### src/rtl/start_sequencer.sv
// start_sequencer: synchronised, debounced one-shot launch level with
// done/watchdog termination, release lockout and saturating run counter.
module start_sequencer #(
   parameter int DEBOUNCE_CYCLES = 16,
   parameter int TIMEOUT_CYCLES  = 1024,
   parameter int RUN_CNT_W       = 8
) (
   input  logic                 clk,
   input  logic                 reset_n,
   input  logic                 btn_in,
   input  logic                 done_in,
   output logic                 start,
   output logic                 busy,
   output logic                 timeout,
   output logic [RUN_CNT_W-1:0] run_count
);

   localparam int DB_W = $clog2(DEBOUNCE_CYCLES);
   localparam int TM_W = $clog2(TIMEOUT_CYCLES) + 1;
   localparam logic [DB_W-1:0] DB_LAST = DB_W'(DEBOUNCE_CYCLES - 1);
   localparam logic [TM_W-1:0] TM_LAST = TM_W'(TIMEOUT_CYCLES - 1);
   localparam bit WD_EN = (TIMEOUT_CYCLES != 0);

   typedef enum logic [1:0] {
      S_IDLE,
      S_DEBOUNCE,
      S_RUN,
      S_RELEASE
   } state_e;

   state_e               state_q, state_d;
   logic                 s1_q, btn_s_q;
   logic [DB_W-1:0]      db_q, db_d;
   logic [TM_W-1:0]      tm_q, tm_d;
   logic                 timeout_q, timeout_d;
   logic [RUN_CNT_W-1:0] run_q, run_d;

   always_ff @(posedge clk) begin
      if (!reset_n) begin
         state_q   <= S_IDLE;
         s1_q      <= 1'b0;
         btn_s_q   <= 1'b0;
         db_q      <= '0;
         tm_q      <= '0;
         timeout_q <= 1'b0;
         run_q     <= '0;
      end else begin
         state_q   <= state_d;
         s1_q      <= btn_in;
         btn_s_q   <= s1_q;
         db_q      <= db_d;
         tm_q      <= tm_d;
         timeout_q <= timeout_d;
         run_q     <= run_d;
      end
   end

   always_comb begin
      state_d   = state_q;
      db_d      = db_q;
      tm_d      = tm_q;
      timeout_d = timeout_q;
      run_d     = run_q;
      unique case (state_q)
         S_IDLE: begin
            if (btn_s_q) begin
               state_d = S_DEBOUNCE;
               db_d    = '0;
            end
         end
         S_DEBOUNCE: begin
            if (!btn_s_q) begin
               state_d = S_IDLE;
            end else if (db_q == DB_LAST) begin
               state_d   = S_RUN;
               tm_d      = '0;
               timeout_d = 1'b0;
            end else begin
               db_d = db_q + DB_W'(1);
            end
         end
         S_RUN: begin
            // done has priority over a watchdog expiry in the same cycle
            if (done_in) begin
               state_d = S_RELEASE;
               db_d    = '0;
               if (run_q != '1) begin
                  run_d = run_q + RUN_CNT_W'(1);
               end
            end else if (WD_EN && tm_q == TM_LAST) begin
               state_d   = S_RELEASE;
               db_d      = '0;
               timeout_d = 1'b1;
            end else if (tm_q != '1) begin
               tm_d = tm_q + TM_W'(1);
            end
         end
         S_RELEASE: begin
            if (btn_s_q) begin
               db_d = '0;
            end else if (db_q == DB_LAST) begin
               state_d = S_IDLE;
            end else begin
               db_d = db_q + DB_W'(1);
            end
         end
         default: begin
            state_d = S_IDLE;
         end
      endcase
   end

   assign start     = (state_q == S_RUN);
   assign busy      = (state_q != S_IDLE);
   assign timeout   = timeout_q;
   assign run_count = run_q;

endmodule

### config.mk
export PLATFORM = asap7
export DESIGN_NAME = start_sequencer
export DESIGN_NICKNAME = d
export VERILOG_FILES = /design/src/rtl/start_sequencer.sv
export SDC_FILE = /design/constraint.sdc
export NUM_CORES = 1
export LEC_CHECK = 0
export BUFFER_PORTS_ARGS = -buffer_cell BUFx2_ASAP7_75t_R
export CORE_MARGIN = 1.5
export CORE_UTILIZATION = 45
export CORNER = TC
export CTS_CLUSTER_DIAMETER = 40
export DETAILED_ROUTE_END_ITERATION = 10
export PLACE_DENSITY_LB_ADDON = 0.25
export SLEW_MARGIN = 20
export SYNTH_ARGS = -nofsm -noshare
export SYNTH_HDL_FRONTEND = slang
export SYNTH_SLANG_ARGS = --single-unit
export TNS_END_PERCENT = 30
### constraint.sdc
# times in ps, capacitances in fF
create_clock -name clk -period 350 [get_ports clk]
set_input_delay 17.5 -clock clk [delete_from_list [all_inputs] [get_ports clk]]
set_output_delay 17.5 -clock clk [all_outputs]
set_load 5 [all_outputs]
### asap7_excerpts/config.mk
# From asap7/config.mk (excerpt)
# The design's config.mk overrides what is set with ?=.
export DONT_USE_CELLS          = *x1p*_ASAP7* *xp*_ASAP7*
export DONT_USE_CELLS          += SDF* ICG*
export MIN_ROUTING_LAYER       ?= M2
export MIN_CLK_ROUTING_LAYER   ?= M4
export MAX_ROUTING_LAYER       ?= M7
### asap7_excerpts/tech.lef
# From asap7/lef/asap7_tech_1x_201209.lef (excerpt)
LAYER M1
  TYPE ROUTING ;
  DIRECTION VERTICAL ;
  PITCH 0.036 ;
  WIDTH 0.018 ;
END M1
LAYER M2
  TYPE ROUTING ;
  DIRECTION HORIZONTAL ;
  WIDTH 0.018 ;
  PITCH 0.045 0.036 ;
END M2
LAYER M3
  TYPE ROUTING ;
  DIRECTION VERTICAL ;
  PITCH 0.036 ;
  WIDTH 0.018 ;
END M3
LAYER M4
  TYPE ROUTING ;
  DIRECTION HORIZONTAL ;
  PITCH 0.048 ;
  WIDTH 0.024 ;
END M4
LAYER M5
  TYPE ROUTING ;
  DIRECTION VERTICAL ;
  PITCH 0.048 ;
  WIDTH 0.024 ;
END M5
LAYER M6
  TYPE ROUTING ;
  DIRECTION HORIZONTAL ;
  PITCH 0.064 ;
  WIDTH 0.032 ;
END M6
LAYER M7
  TYPE ROUTING ;
  DIRECTION VERTICAL ;
  PITCH 0.064 ;
  WIDTH 0.032 ;
  TYPE ROUTING ;
  DIRECTION VERTICAL ;
END M7
# From asap7/lef/asap7sc7p5t_28_R_1x_220121a.lef (excerpt)
SITE asap7sc7p5t
  CLASS CORE ;
  SIZE 0.054 BY 0.270 ;
END asap7sc7p5t
### asap7_excerpts/setRC.tcl
# From asap7/setRC.tcl (excerpt)
# kohm/um and fF/um, for estimates until the routed wires are extracted.
set_layer_rc -layer M2 -resistance 4.62311E-02 -capacitance 1.84542E-01
set_layer_rc -layer M3 -resistance 3.63251E-02 -capacitance 1.53955E-01
set_layer_rc -layer M4 -resistance 2.03083E-02 -capacitance 1.89434E-01
set_layer_rc -layer M5 -resistance 1.93005E-02 -capacitance 1.71593E-01
set_layer_rc -layer M6 -resistance 1.18619E-02 -capacitance 1.76146E-01
set_layer_rc -layer M7 -resistance 1.25311E-02 -capacitance 1.47030E-01
set_wire_rc -signal -resistance 3.23151E-02 -capacitance 1.73323E-01
set_wire_rc -clock -resistance 5.13971E-02 -capacitance 1.44549E-01
### asap7_excerpts/cells.lib
/* An excerpt, not the whole library; the values are those that the flow read. Cells: for some kinds
   of gate, the type with the most total area after synthesis of run 1. It also covers part of the
   worst setup path after layout of run 1. Some of that path's arcs have their delay table, in full.
   Where several tables fit an arc's edges, the slowest sets its delay; tables that set no delay on
   this path are left out. The other tables are samples, cut to their first index points. All files
   have the units and conditions of the first. Other cells, attributes and tables are omitted. */
/* asap7/lib/NLDM/asap7sc7p5t_AO_RVT_TT_nldm_211120.lib.gz */
library (asap7sc7p5t_AO_RVT_TT_nldm_211120) {
  delay_model : table_lookup;
  capacitive_load_unit (1,ff);
  leakage_power_unit : "1pW";
  time_unit : "1ps";
  voltage_unit : "1V";
  nom_temperature : 25;
  nom_voltage : 0.7;
  operating_conditions (PVT_0P7V_25C) {
    process : 1;
    temperature : 25;
    voltage : 0.7;
  }
  lu_table_template (delay_template_7x7_x1) {
    variable_1 : input_net_transition;
    variable_2 : total_output_net_capacitance;
  }
  cell (AO32x1_ASAP7_75t_R) {
    area : 0.11664;
    pin (Y) {
      direction : output;
      function : "(A1 * A2 * A3) + (B1 * B2)";
      max_capacitance : 46.08;
      timing () {
        related_pin : "A3";
        timing_sense : positive_unate;
        timing_type : combinational;
        when : "(A1 * A2 * B1 * !B2)";
        cell_fall (delay_template_7x7_x1) {
          index_1 ("5, 10, 20, 40, 80, 160, 320");
          index_2 ("0.72, 1.44, 2.88, 5.76, 11.52, 23.04, 46.08");
          values ( \
            "29.8476, 33.2984, 38.9763, 49.0875, 68.1397, 105.643, 180.383", \
            "31.2542, 34.6926, 40.4249, 50.5347, 69.5734, 107.084, 181.827", \
            "33.9202, 37.3671, 43.119, 53.2238, 72.2815, 109.783, 184.532", \
            "39.0819, 42.5311, 48.2796, 58.3978, 77.4599, 114.929, 189.676", \
            "47.4396, 51.0664, 56.99, 67.2338, 86.3645, 123.878, 198.647", \
            "59.7563, 63.6549, 69.8468, 80.3318, 99.6069, 137.228, 211.989", \
            "78.2717, 82.5525, 89.1797, 100.038, 119.548, 157.238, 232.072" \
          );
        }
      }
    }
    pin (A1) {
      direction : input;
      capacitance : 0.502399;
    }
    pin (A2) {
      direction : input;
      capacitance : 0.416872;
    }
    pin (A3) {
      direction : input;
      capacitance : 0.465327;
    }
    pin (B1) {
      direction : input;
      capacitance : 0.443051;
    }
    pin (B2) {
      direction : input;
      capacitance : 0.401133;
    }
  }
}
/* asap7/lib/NLDM/asap7sc7p5t_INVBUF_RVT_TT_nldm_220122.lib.gz */
library (asap7sc7p5t_INVBUF_RVT_TT_nldm_211120) {
  power_lut_template (power_template_7x7_x1) {
    variable_1 : input_transition_time;
    variable_2 : total_output_net_capacitance;
  }
  cell (INVx1_ASAP7_75t_R) {
    area : 0.04374;
    leakage_power () {
      value : 51.1588;
    }
    pin (Y) {
      direction : output;
      function : "!A";
      max_capacitance : 46.08;
      internal_power () {
        related_pin : "A";
        rise_power (power_template_7x7_x1) {
          index_1 ("5, 10, 20");
          index_2 ("0.72, 1.44, 2.88");
          values ( \
            "0.121576, 0.124757, 0.126906", \
            "0.116237, 0.119238, 0.120157", \
            "0.114365, 0.116262, 0.120033" \
          );
        }
      }
    }
    pin (A) {
      direction : input;
      capacitance : 0.619928;
    }
  }
}
/* asap7/lib/NLDM/asap7sc7p5t_SEQ_RVT_TT_nldm_220123.lib */
library (asap7sc7p5t_SEQ_RVT_TT_nldm_220123) {
  power_lut_template (passive_power_template_7x1) {
    variable_1 : input_transition_time;
  }
  cell (DFFHQNx1_ASAP7_75t_R) {
    area : 0.2916;
    leakage_power () {
      value : 229.737;
    }
    pin (QN) {
      direction : output;
      function : "IQN";
      max_capacitance : 46.08;
    }
    pin (CLK) {
      direction : input;
      capacitance : 0.474736;
      internal_power () {
        when : "(!D * !QN)";
        fall_power (passive_power_template_7x1) {
          index_1 ("5, 10");
          values ( \
            "0.573837, 0.570405" \
          );
        }
      }
    }
    pin (D) {
      direction : input;
      capacitance : 0.558822;
    }
    ff (IQN,IQNN) {
      clocked_on : "CLK";
      next_state : "!D";
    }
  }
}
/* asap7/lib/NLDM/asap7sc7p5t_SIMPLE_RVT_TT_nldm_211120.lib.gz */
library (asap7sc7p5t_SIMPLE_RVT_TT_nldm_211120) {
  lu_table_template (delay_template_7x7_x1) {
    variable_1 : input_net_transition;
    variable_2 : total_output_net_capacitance;
  }
  cell (AND3x1_ASAP7_75t_R) {
    area : 0.08748;
    leakage_power () {
      value : 100.76;
    }
    pin (Y) {
      direction : output;
      function : "(A * B * C)";
      max_capacitance : 46.08;
    }
    pin (A) {
      direction : input;
      capacitance : 0.589755;
    }
    pin (B) {
      direction : input;
      capacitance : 0.553015;
    }
    pin (C) {
      direction : input;
      capacitance : 0.55229;
    }
  }
  cell (OR4x1_ASAP7_75t_R) {
    area : 0.10206;
    pin (Y) {
      direction : output;
      function : "(A) + (B) + (C) + (D)";
      max_capacitance : 46.08;
      timing () {
        related_pin : "C";
        timing_sense : positive_unate;
        timing_type : combinational;
        cell_fall (delay_template_7x7_x1) {
          index_1 ("5, 10, 20, 40, 80, 160, 320");
          index_2 ("0.72, 1.44, 2.88, 5.76, 11.52, 23.04, 46.08");
          values ( \
            "35.9731, 40.037, 46.6531, 57.6871, 77.3839, 115.103, 189.812", \
            "37.0221, 41.0928, 47.6996, 58.7343, 78.4318, 116.153, 190.878", \
            "39.0437, 43.1296, 49.7185, 60.7637, 80.4681, 118.192, 192.902", \
            "42.902, 46.9748, 53.553, 64.5761, 84.3151, 121.999, 196.723", \
            "48.9047, 53.1594, 59.9944, 71.2785, 91.1183, 128.847, 203.599", \
            "57.799, 62.252, 69.3914, 80.9664, 101.113, 139.253, 214.079", \
            "72.4638, 77.395, 85.0351, 97.0847, 117.632, 155.857, 231.049" \
          );
        }
      }
    }
    pin (A) {
      direction : input;
      capacitance : 0.596175;
    }
    pin (B) {
      direction : input;
      capacitance : 0.551855;
    }
    pin (C) {
      direction : input;
      capacitance : 0.547777;
    }
    pin (D) {
      direction : input;
      capacitance : 0.567232;
    }
  }
}
# Word-level counts from Yosys, hierarchy flattened

Cells that the tools add are included.

Input port bits: 4
RAM bits: 0
Latch bits: 0
ROM bits: 0
Word-level logic and storage cells: 62
Flip-flop bits (word level): 28
Memories: 0

Muxes and demuxes: 26
Shift-type cells: 0
Eq/ne operators: 18
$mul: 0
Div/mod/pow operators: 0
Bitwise logic cells: 0
$lt $le $gt $ge: 0
Add/sub/neg operators: 3
Reduce and logical (&&, ||, !) cells: 8

Operators by type and width:

| kind                  | count |
|---|---|
| $mux 11               | 5 |
| $mux 4                | 6 |
| $pmux 11 s2           | 1 |
| $pmux 4 s4            | 1 |
| $mux 2                | 7 |
| $ne 2x2->1 const B    | 7 |
| $add 11x1->11 const B | 1 |
| $eq 11x10->1 const B  | 1 |
| $ne 11x11->1 const B  | 1 |
| $reduce_and 5->1      | 2 |
| $add 8x1->8 const B   | 1 |
| $ne 8x8->1 const B    | 1 |
| $pmux 2 s4            | 1 |
| $reduce_and 3->1      | 2 |
| $reduce_and 6->1      | 1 |
| $add 4x1->4 const B   | 1 |
| $eq 2x2->1 const B    | 2 |
| $eq 4x4->1 const B    | 1 |
| $mux 1                | 4 |
| $ne 2x1->1 const B    | 2 |
| $reduce_bool 2->1     | 2 |
| $ne 3x2->1 const B    | 1 |
| $ne 3x3->1 const B    | 1 |
| $eq 2x1->1 const B    | 1 |
| 2 further kinds       | 2 |

# Depth between registers and ports, before layout

Gate-level depths: netlist of run 1.

Depth after elaboration: 5
Depth in mapped cells: 7
Mapped depth without buffers: 5

# Least setup slack after synthesis of run 1

Ideal clock, no wire load.

Kind: flip-flop to flip-flop
From: register tm_q[3]
To: register db_q[2]
Slack: 57.3 ps
Path buffers: 1
Cell stages (with the launch flop): 7
Arrival: 285.9 ps
Library setup time: 6.8 ps
Period minus slack after synthesis: 292.7 ps
Path through: DFFHQNx1 -> OR5x1 -> OR4x1 -> AO32x1 -> BUFx6f -> OA21x2 -> OA211x2

Word-level cells in the longest chain between the ends: 3

Ends and longest elaborated chain:

| item                              | line | text |
|---|---|---|
| from (decl)                       | 34   | `logic [TM_W-1:0] tm_q, tm_d;` |
| from (signal assigned)            | 52   | `tm_q <= tm_d;` |
| $eq 11x10->1                      | 90   | `end else if (WD_EN && tm_q == TM_LAST) begin` |
| $ne 3x2->1 (no source line)       | n/a  |  |
| $reduce_and 3->1 (no source line) | n/a  |  |
| to (signal assigned)              | 43   | `db_q <= '0;` |
| to (signal assigned)              | 51   | `db_q <= db_d;` |
| to (decl)                         | 33   | `logic [DB_W-1:0] db_q, db_d;` |

No other way between the ends.
A chain may end at the register's enable or synchronous reset.

# Final worst setup path of run 1

From: register tm_q[6]
To: register db_q[2]

Same word-level chain as after synthesis.

# The excerpt's cells in the synthesized netlist of run 1

Instances and area:

| library cell     | count | area of all instances (µm²) |
|---|---|---|
| DFFHQNx1         | 28    | 8.165 |
| INVx1            | 32    | 1.400 |
| AND3x1           | 12    | 1.050 |
| AO32x1           | 9     | 1.050 |
| OR4x1            | 7     | 0.714 |
| other types (20) | 82    | 8.384 |
| total            | 170   | 20.762 |

# Cell delays on the worst setup path of the routed design of run 1

With extracted wires. A load is pins plus wire; the timer also models wire resistance, so a delay can differ from the table's value at that load.

Kind: flip-flop to flip-flop
Launch clock arrival: 50.4 ps

Arcs:

| library cell | timing arc | transitions | input wire delay (ps) | input transition (ps) | load (fF) | arc delay (ps) |
|---|---|---|---|---|---|---|
| DFFHQNx1     | CLK->QN    | rise->fall  | 0.0                   | 42.8                  | 2.68      | 68.8 |
| OR5x1        | D->Y       | fall->fall  | 0.3                   | 34.2                  | 3.44      | 64.3 |
| OR4x1        | C->Y       | fall->fall  | 0.4                   | 36.7                  | 1.84      | 48.1 |
| AO32x1       | A3->Y      | fall->fall  | 0.2                   | 22.4                  | 8.14      | 61.1 |
| OA21x2       | A2->Y      | fall->fall  | 0.6                   | 64.0                  | 2.80      | 42.7 |
| OA211x2      | C->Y       | fall->fall  | 0.3                   | 17.5                  | 0.61      | 38.9 |

Arrival: 376.1 ps
Data required time: 402.4 ps
Slack: 26.4 ps

==> results by group, run 1 <==
Timing
  • Max Fclk: 3090 MHz
  • Final period util: 92.5%
  • Hold Violations, Final: 0
  • RSZ-0062 raised after global routing: false
  • Hold_ws: 11.9 ps
  • Pins Over Slew Limit: 0
  • Crit path time final: 324 ps
  • Final number of setup-violating endpoints: 0
  • Worst-margin pin slew: 100 ps
  • TNS Setup: 0 ps
  • Clock skew: 4.30 ps
  • Slack of the critical path: 26.4 ps
  • Max_slew headroom: 68.7%

Global routing
  • Gr usage total: 4.60%
  • First-pass GRT wire length: 606 µm
  • M3 Use GR: 10.1%
  • Pin count of the biggest net entering global routing: 32
  • Vias in the first global route: 1,415
  • GR Util M2: 9.41%
  • M4 usage: 1.54%
  • Remaining global-route overflow: 0
  • GRT Max-Usage Layer: M3

Die
  • Area of the core: 43.7 µm²
  • Die width: 9.79 µm
  • Die area: 95.9 µm²
  • I/O Pins: 15
  • Die Ht: 9.79 µm
  • Core Rows: 24
  • Starting Density: 47.5%

Job
  • Max-cap violations: 0

Clocking
  • Setup Fix Bufs, Post-CTS: 0
  • Clock transition at path regs: 43 ps
  • Htree depth: 1
  • Clock sinks: 28
  • Hold_buf cts: 2
  • Num CTS Buffers: 3
  • Root buffer cell: BUFx2
  • CTS tree: done
  • Clk buf depth: 2
  • Skew-Pair Late Insertion Delay: 50 ps
  • Cts repair resizes: 0

Place
  • Pre-CTS WS: 30.3 ps
  • Routability Congestion: 0.488
  • Hpwl dp: 262 µm
  • Post-DP Area: 22.6 µm²
  • IO Port Bufs: 14

Synth
  • Area leader, netlist: DFFHQNx1
  • Top cells by count, synth: 32 x INVx1, 28 x DFFHQNx1, 12 x AND3x1
  • YS warnings: 1
  • Dominant cell by count in the synthesized netlist: INVx1
  • Post-synth top area share: 39.3%
  • Top cells by area, synth: DFFHQNx1 39%, INVx1 6.7%, AND3x1 5.1%, AO32x1 5.1%, AO21x1 4.6%
  • Mapped Avg Cell Area: 0.122 µm²
  • Fraction of registers with async set/reset: 0%
  • Mapped Cells: 170
  • Sequential share of the synthesized area: 39.3%
  • Number of synthesized register bits: 28
  • Synth Flop Type: DFFHQNx1
  • Post-synthesis cell area: 20.8 µm²
  • Syn_nets: 174
  • Synth cell types: 25

Power and ir drop
  • Switch Pwr: 31.1 µW
  • Peak VDD IR: 2.01 mV
  • Comb pwr share: 4.6%
  • Internal Power: 106 µW
  • Pwr per Cell Area: 5950 mW/mm²
  • Leak pwr: 0.0207 µW
  • Switching Share: 22.7%
  • Sequential share of power: 69.8%
  • Clk pwr share: 25.6%

Route
  • WL/cell: 1.56 µm
  • Via count: 1,553
  • Total length of routed wires: 358 µm
  • DR vias/cell: 6.75
  • 1st-iter DRT viols: 49
  • DRT Pass-1 Iters: 3
  • Final ANT Viol Nets: 0
  • DRC Markers: 0

Setup path
  • Crit. End Element: flip-flop
  • Crit Path Category: flip-flop to flip-flop
  • Data arrival, critical path: 376 ps
  • Max incr delay on CP: 69 ps
  • CP Max Fanout: 9
  • Max stage delay cell, worst path: DFFHQNx1
  • Crit path launch type: flip-flop
  • Required time of the worst setup path: 402 ps
  • Reg2reg setup slack: 26 ps
  • CP cell instances: OR5x1, OR4x1, AO32x1, OA21x2, OA211x2

Final layout
  • Number of diodes: 0
  • Fin util: 52.6%
  • Fin nets: 188
  • Design area: 23.0 µm²
  • Fillers: 242
  • Area Overhead vs Synth: 10.7%
  • Share of post-route cells with drive strength above 1: 26.4%

Status
  • Outcome: complete, no violations

Worst hold path
  • Worst hold path class: input pin to flip-flop
## layout make-up
class,instances,area [µm²],share of cell area [%]
inverters,32,1.40,6.09
repair buffers,18,1.34,5.83
well taps,48,1.40,6.09
clock buffers,3,0.219,0.951
flip-flops and latches,28,8.16,35.5
multi-input cells,101,10.5,45.5
## power by group through the flow
stage / Sequential, µW / Combinational [µW] / Clock [µW]
final: 95.6 / 6.23 / 35.0
after detailed placement: 100 / 5.85 / 0
after global placement: 99.9 / 5.75 / 0
after floorplan: 99.4 / 5.59 / 0
after CTS: 95.6 / 6.24 / 35.8
after global routing: 95.6 / 6.54 / 38.1
## worst max-delay path: cells and delay by family, from the launching register on
family / cells / cell delay, ps
flops: 1 / 69
compound gates: 3 / 143
simple gates: 2 / 112
## cell usage in the layout, fill, tap and decap left out, types with 5 or more instances in the layout
cell type  synthesis  final
AO32x1             9      9
OA21x2             6      6
AO21x1            11     11
DFFHQNx1          28     28
AND2x2             8      8
OR3x1              9      9
INVx1             32     32
BUFx2              8     19
AND3x1            12     12
OR4x1              7      7
NOR2x1             5      5
## final timing paths
check	from	end	cells past startpoint
hold reg to reg	s1_q	btn_s_q	1
setup reg to reg	tm_q[6]	db_q[2]	5
hold / removal	btn_in	s1_q	4
setup / recovery	tm_q[6]	db_q[2]	5
## flip-flops by register name, summed over array words and instances (netlist names)
| signal | count |
|---|---|
| btn_s_q | 1 |
| db_q | 4 |
| run_count | 8 |
| s1_q | 1 |
| state_q | 2 |
| timeout | 1 |
| tm_q | 11 |
## kinds of logic after synthesis
logic type / after synthesis / synth area share, %
buf+inv: 41 / 10.3
compound gates: 35 / 18.6
simple gates: 62 / 28.7
xor+xnor: 4 / 3.09
flops: 28 / 39.3
## layer usage
metal,routed length [µm],vias up
M2,143,840
M4,17,16
M3,188,79
M5,8,0
M6,0,0
M7,0,-
M1,-,618
## stage by stage
stage,power (µW),std cells
global placement,106,225
finish,137,230
floorplan,105,170
global route,140,230
CTS,138,230
detailed placement,106,225
No activity file was read; power rests on OpenSTA's default activity.
==> run 2, diff against run 1 <==
--- a/config.mk
+++ b/config.mk
@@ -13,2 +13,3 @@
 export DETAILED_ROUTE_END_ITERATION = 10
+export MAX_ROUTING_LAYER = M5
 export PLACE_DENSITY_LB_ADDON = 0.25
==> constraint.sdc (replaced) <==
# times in ps, capacitances in fF
create_clock -name clk -period 350 [get_ports clk]
set_input_delay 70 -clock clk [delete_from_list [all_inputs] [get_ports clk]]
set_output_delay 70 -clock clk [all_outputs]
set_load 5 [all_outputs]
==> results by group, run 2 (same netlist as run 1, synthesis figures left out) <==
Final layout
  • Commonest cells after routing, fill and taps aside: 32 x INVx1, 28 x DFFHQNx1, 17 x BUFx2
  • Commonest non-fill, non-tap cell in the layout: INVx1
  • FF+latch area: 8.16 µm²
  • Number of flip-flops in the largest register: 11
  • Design area: 22.9 µm²
  • Share of post-route cells with drive strength above 1: 26.0%
  • Fin nets: 186
  • Fillers: 239
  • Number of diodes: 0
  • Multi-input gate area in the final layout: 10.5 µm²
  • Area Overhead vs Synth: 10.4%
  • Largest reg by FF count: tm_q

Clocking
  • CTS tree: done
  • Skew-Pair Late Insertion Delay: 54 ps
  • Cts repair resizes: 0
  • Htree depth: 1
  • Clk buf depth: 2
  • Num CTS Buffers: 3
  • Root buffer cell: BUFx2
  • Setup Fix Bufs, Post-CTS: 0
  • Clock sinks: 28
  • Clock transition at path regs: 50 ps
  • Hold_buf cts: 0

Timing
  • TNS Setup: 0 ps
  • Slack of the critical path: 27.8 ps
  • Worst-margin pin slew: 104 ps
  • RSZ-0062 raised after global routing: false
  • Pins Over Slew Limit: 0
  • Clock skew: 6.25 ps
  • Hold Violations, Final: 0
  • Crit path time final: 322 ps
  • Final period util: 92.1%
  • Max Fclk: 3100 MHz
  • Final number of setup-violating endpoints: 0
  • Max_slew headroom: 67.5%

Setup path
  • Crit. End Element: flip-flop
  • Reg2reg setup slack: 28 ps
  • Required time of the worst setup path: 407 ps
  • Crit path launch type: flip-flop
  • Crit Path Category: flip-flop to flip-flop
  • CP Max Fanout: 9
  • Data arrival, critical path: 379 ps

Route
  • WL/cell: 1.64 µm
  • DR vias/cell: 6.78
  • DRT Pass-1 Iters: 4
  • DRC Markers: 0
  • Via count: 1,553
  • Total length of routed wires: 376 µm
  • 1st-iter DRT viols: 29
  • Final ANT Viol Nets: 0

Global routing
  • Remaining global-route overflow: 0
  • Pin count of the biggest net entering global routing: 32
  • First-pass GRT wire length: 612 µm
  • Vias in the first global route: 1,434
  • Gr usage total: 6.13%

Place
  • Pre-CTS WS: 30.4 ps
  • Hpwl dp: 269 µm
  • Post-DP Area: 22.6 µm²
  • Routability Congestion: 0.535
  • IO Port Bufs: 14

Job
  • Max-cap violations: 0

Die
  • Starting Density: 47.5%
  • Die width: 9.79 µm
  • Die area: 95.9 µm²
  • Die Ht: 9.79 µm
  • Area of the core: 43.7 µm²
  • Core Rows: 24
  • I/O Pins: 15

Power and ir drop
  • Leak pwr: 0.0207 µW
  • Pwr per Cell Area: 6160 mW/mm²
  • Peak VDD IR: 1.58 mV

Worst hold path
  • Worst hold path class: input pin to flip-flop

Status
  • Outcome: complete, no violations
==> run 2: cell types whose count changed in the layout (fill, tap and decap cells not counted) <==
cell	previous run	this run
BUFx2	19	17
INVx3	0	1
==> run 2: worst paths after layout <==
| check | depth (start not counted) | start | end |
|---|---|---|---|
| worst min-delay path | 2 | btn_in | s1_q |
| worst max-delay path | 5 | tm_q[6] | db_q[2] |
| worst min register to register | 1 | s1_q | btn_s_q |
| worst max register to register | 5 | tm_q[6] | db_q[2] |
==> run 2: worst max-delay path: stages, from the launching register on <==
cell and delay [ps]:
DFFHQNx1 70, OR5x1 64, OR4x1 48, AO32x1 62, OA21x2 43, OA211x2 39
==> run 2: through the flow <==
stage / hold slack (ps) / util [%] / total power (µW) / std cells
final: 25.4 / 52.4 / 141 / 229
after global placement: 48.9 / 51.7 / 106 / 225
after global routing: 21.9 / 52.4 / 145 / 229
after detailed placement: 50.9 / 51.7 / 106 / 225
after floorplan: 48.7 / - / 105 / 170
after CTS: 24.3 / 52.4 / 142 / 229
==> run 2: cell type report <==
class | count | area share [%]
clock buffer | 3 | 0.954
tap | 48 | 6.11
multi-input combinational | 101 | 45.7
sequential | 28 | 35.6
clock inverter | 1 | 0.318
inverter | 32 | 6.11
timing repair buffer | 16 | 5.22
==> run 2: power breakdown <==
| part | switching, µW | internal, µW | leakage [µW] |
|---|---|---|---|
| registers | 1.08 | 94.4 | 0.00614 |
| logic | 3.89 | 1.96 | 0.0142 |
| clock network | 29.5 | 10.2 | 0.000281 |
| total | 34.5 | 107 | 0.0207 |
==> run 2: layer usage <==
metal	GRT usage [%]	wire length, µm
M4	1.12	24
M6	-	0
M3	10.1	192
M7	-	0
M5	2.07	16
M2	9.51	143
==> run 3, diff against run 2 <==
Settings changed: PLACE_DENSITY set to 0.65, PLACE_DENSITY_LB_ADDON 0.25 to unset.
==> results by group, run 3 (same netlist as run 1, synthesis figures left out) <==
Status
  • Outcome: complete, no violations

Route
  • Total length of routed wires: 365 µm
  • Via count: 1,554
  • M2 WL: 155 µm
  • DRT Pass-1 Iters: 2
  • M3 routed wirelength: 182 µm
  • Final ANT Viol Nets: 0
  • 1st-iter DRT viols: 54
  • DR vias/cell: 6.79
  • WL/cell: 1.59 µm
  • DRC Markers: 0
  • WL M4: 19 µm

Timing
  • Max_slew headroom: 68.4%
  • Crit path time final: 322 ps
  • Clock skew: 4.81 ps
  • TNS Setup: 0 ps
  • Worst-margin pin slew: 101 ps
  • Pins Over Slew Limit: 0
  • Hold Violations, Final: 0
  • Max Fclk: 3110 MHz
  • RSZ-0062 raised after global routing: false
  • Final period util: 92.0%
  • Final number of setup-violating endpoints: 0

Clocking
  • CTS tree: done
  • Num CTS Buffers: 3
  • Setup Fix Bufs, Post-CTS: 0
  • Root buffer cell: BUFx2
  • Clk buf depth: 2
  • Htree depth: 1
  • Hold_buf cts: 0
  • Skew-Pair Late Insertion Delay: 52 ps
  • Clock sinks: 28
  • Cts repair resizes: 0
  • Clock transition at path regs: 47 ps

Die
  • Die width: 9.79 µm
  • Starting Density: 47.5%
  • Area of the core: 43.7 µm²
  • Core Rows: 24
  • I/O Pins: 15
  • Die Ht: 9.79 µm
  • Die area: 95.9 µm²

Setup path
  • Crit Path Category: flip-flop to flip-flop
  • R2R Path Start: tm_q[3]
  • Required time of the worst setup path: 409 ps
  • Data arrival, critical path: 381 ps
  • Crit. End Element: flip-flop
  • Setup crit start: tm_q[3]
  • Setup crit end: db_q[2]
  • Reg2reg setup slack: 28 ps
  • R2R cell count: 5
  • CP Max Fanout: 9
  • Worst reg2reg path endpoint: db_q[2]
  • Crit path launch type: flip-flop

Global routing
  • Vias in the first global route: 1,392
  • Gr usage total: 5.97%
  • Pin count of the biggest net entering global routing: 32
  • First-pass GRT wire length: 596 µm
  • Remaining global-route overflow: 0

Job
  • Max-cap violations: 0

Final layout
  • Commonest non-fill, non-tap cell in the layout: INVx1
  • Share of post-route cells with drive strength above 1: 26.0%
  • Commonest cells after routing, fill and taps aside: 32 x INVx1, 28 x DFFHQNx1, 17 x BUFx2
  • Largest reg by FF count: tm_q
  • Area Overhead vs Synth: 10.6%
  • Number of flip-flops in the largest register: 11
  • Fin nets: 186
  • Number of diodes: 0
  • Fin util: 52.5%

Place
  • IO Port Bufs: 14
  • Hpwl dp: 262 µm
  • Routability Congestion: 0.552

Worst hold path
  • Worst hold path class: input pin to flip-flop

Power and ir drop
  • Pwr per Cell Area: 6280 mW/mm²
  • Leak pwr: 0.0207 µW
  • Peak VDD IR: 1.87 mV
run 3: changes by cell type in the layout (fill, tap and decap cells not counted), sizes merged:
cell,delta
BUF,+1
INV,-1
run 3: power by group:
part / leakage (µW) / internal, µW / total (µW) / switching, µW
combinational: 0.0142 / 1.96 / 5.91 / 3.93
clock: 0.000341 / 14.1 / 42.7 / 28.5
sequential: 0.00614 / 94.4 / 95.5 / 1.10
run 3: worst min path at each step:
stage	from	endpoint	slack [ps]	depth (start not counted)
after global routing	btn_in	s1_q	25	2
after global placement	s1_q	btn_s_q	49	1
after detailed placement	s1_q	btn_s_q	50	1
after CTS	btn_in	s1_q	26	2
final	btn_in	s1_q	28	2
after floorplan	s1_q	btn_s_q	49	1
run 3: area by class of cell:
type | instances | area, µm²
Fill cell | 229 | 20.8
Multi-Input combinational cell | 101 | 10.5
Sequential cell | 28 | 8.16
Inverter | 32 | 1.40
Tap cell | 48 | 1.40
Timing Repair Buffer | 16 | 1.20
Clock buffer | 4 | 0.335
run 3: layer usage:
layer / vias up / track usage (%) / part of all wire, %
M7: - / - / 0
M4: 14 / 1.50 / 5.2
M5: 0 / 1.16 / 2.5
M6: 0 / - / 0
M1: 615 / - / -
M2: 856 / 10.3 / 42
M3: 69 / 9.24 / 50
run 3: per-stage QoR:
| step | area, µm² | hold WS (ps) | setup slack (ps) | cells | power [µW] |
|---|---|---|---|---|---|
| after floorplan | 20.8 | 48.7 | 57.3 | 170 | 105 |
| after global placement | 22.6 | 49.2 | 37.5 | 225 | 106 |
| after detailed placement | 22.6 | 49.8 | 30.2 | 225 | 106 |
| after CTS | 23.0 | 26.4 | 30.8 | 229 | 145 |
| after global routing | 23.0 | 25.4 | 19.8 | 229 | 148 |
| final | 23.0 | 28.2 | 28.1 | 229 | 144 |
run 3: critical path, cell delays in order, from the launching register on:
cell and delay, ps:
DFFHQNx1 75, OR5x1 59, OR4x1 48, AO32x1 62, OA21x2 43, OA211x2 39
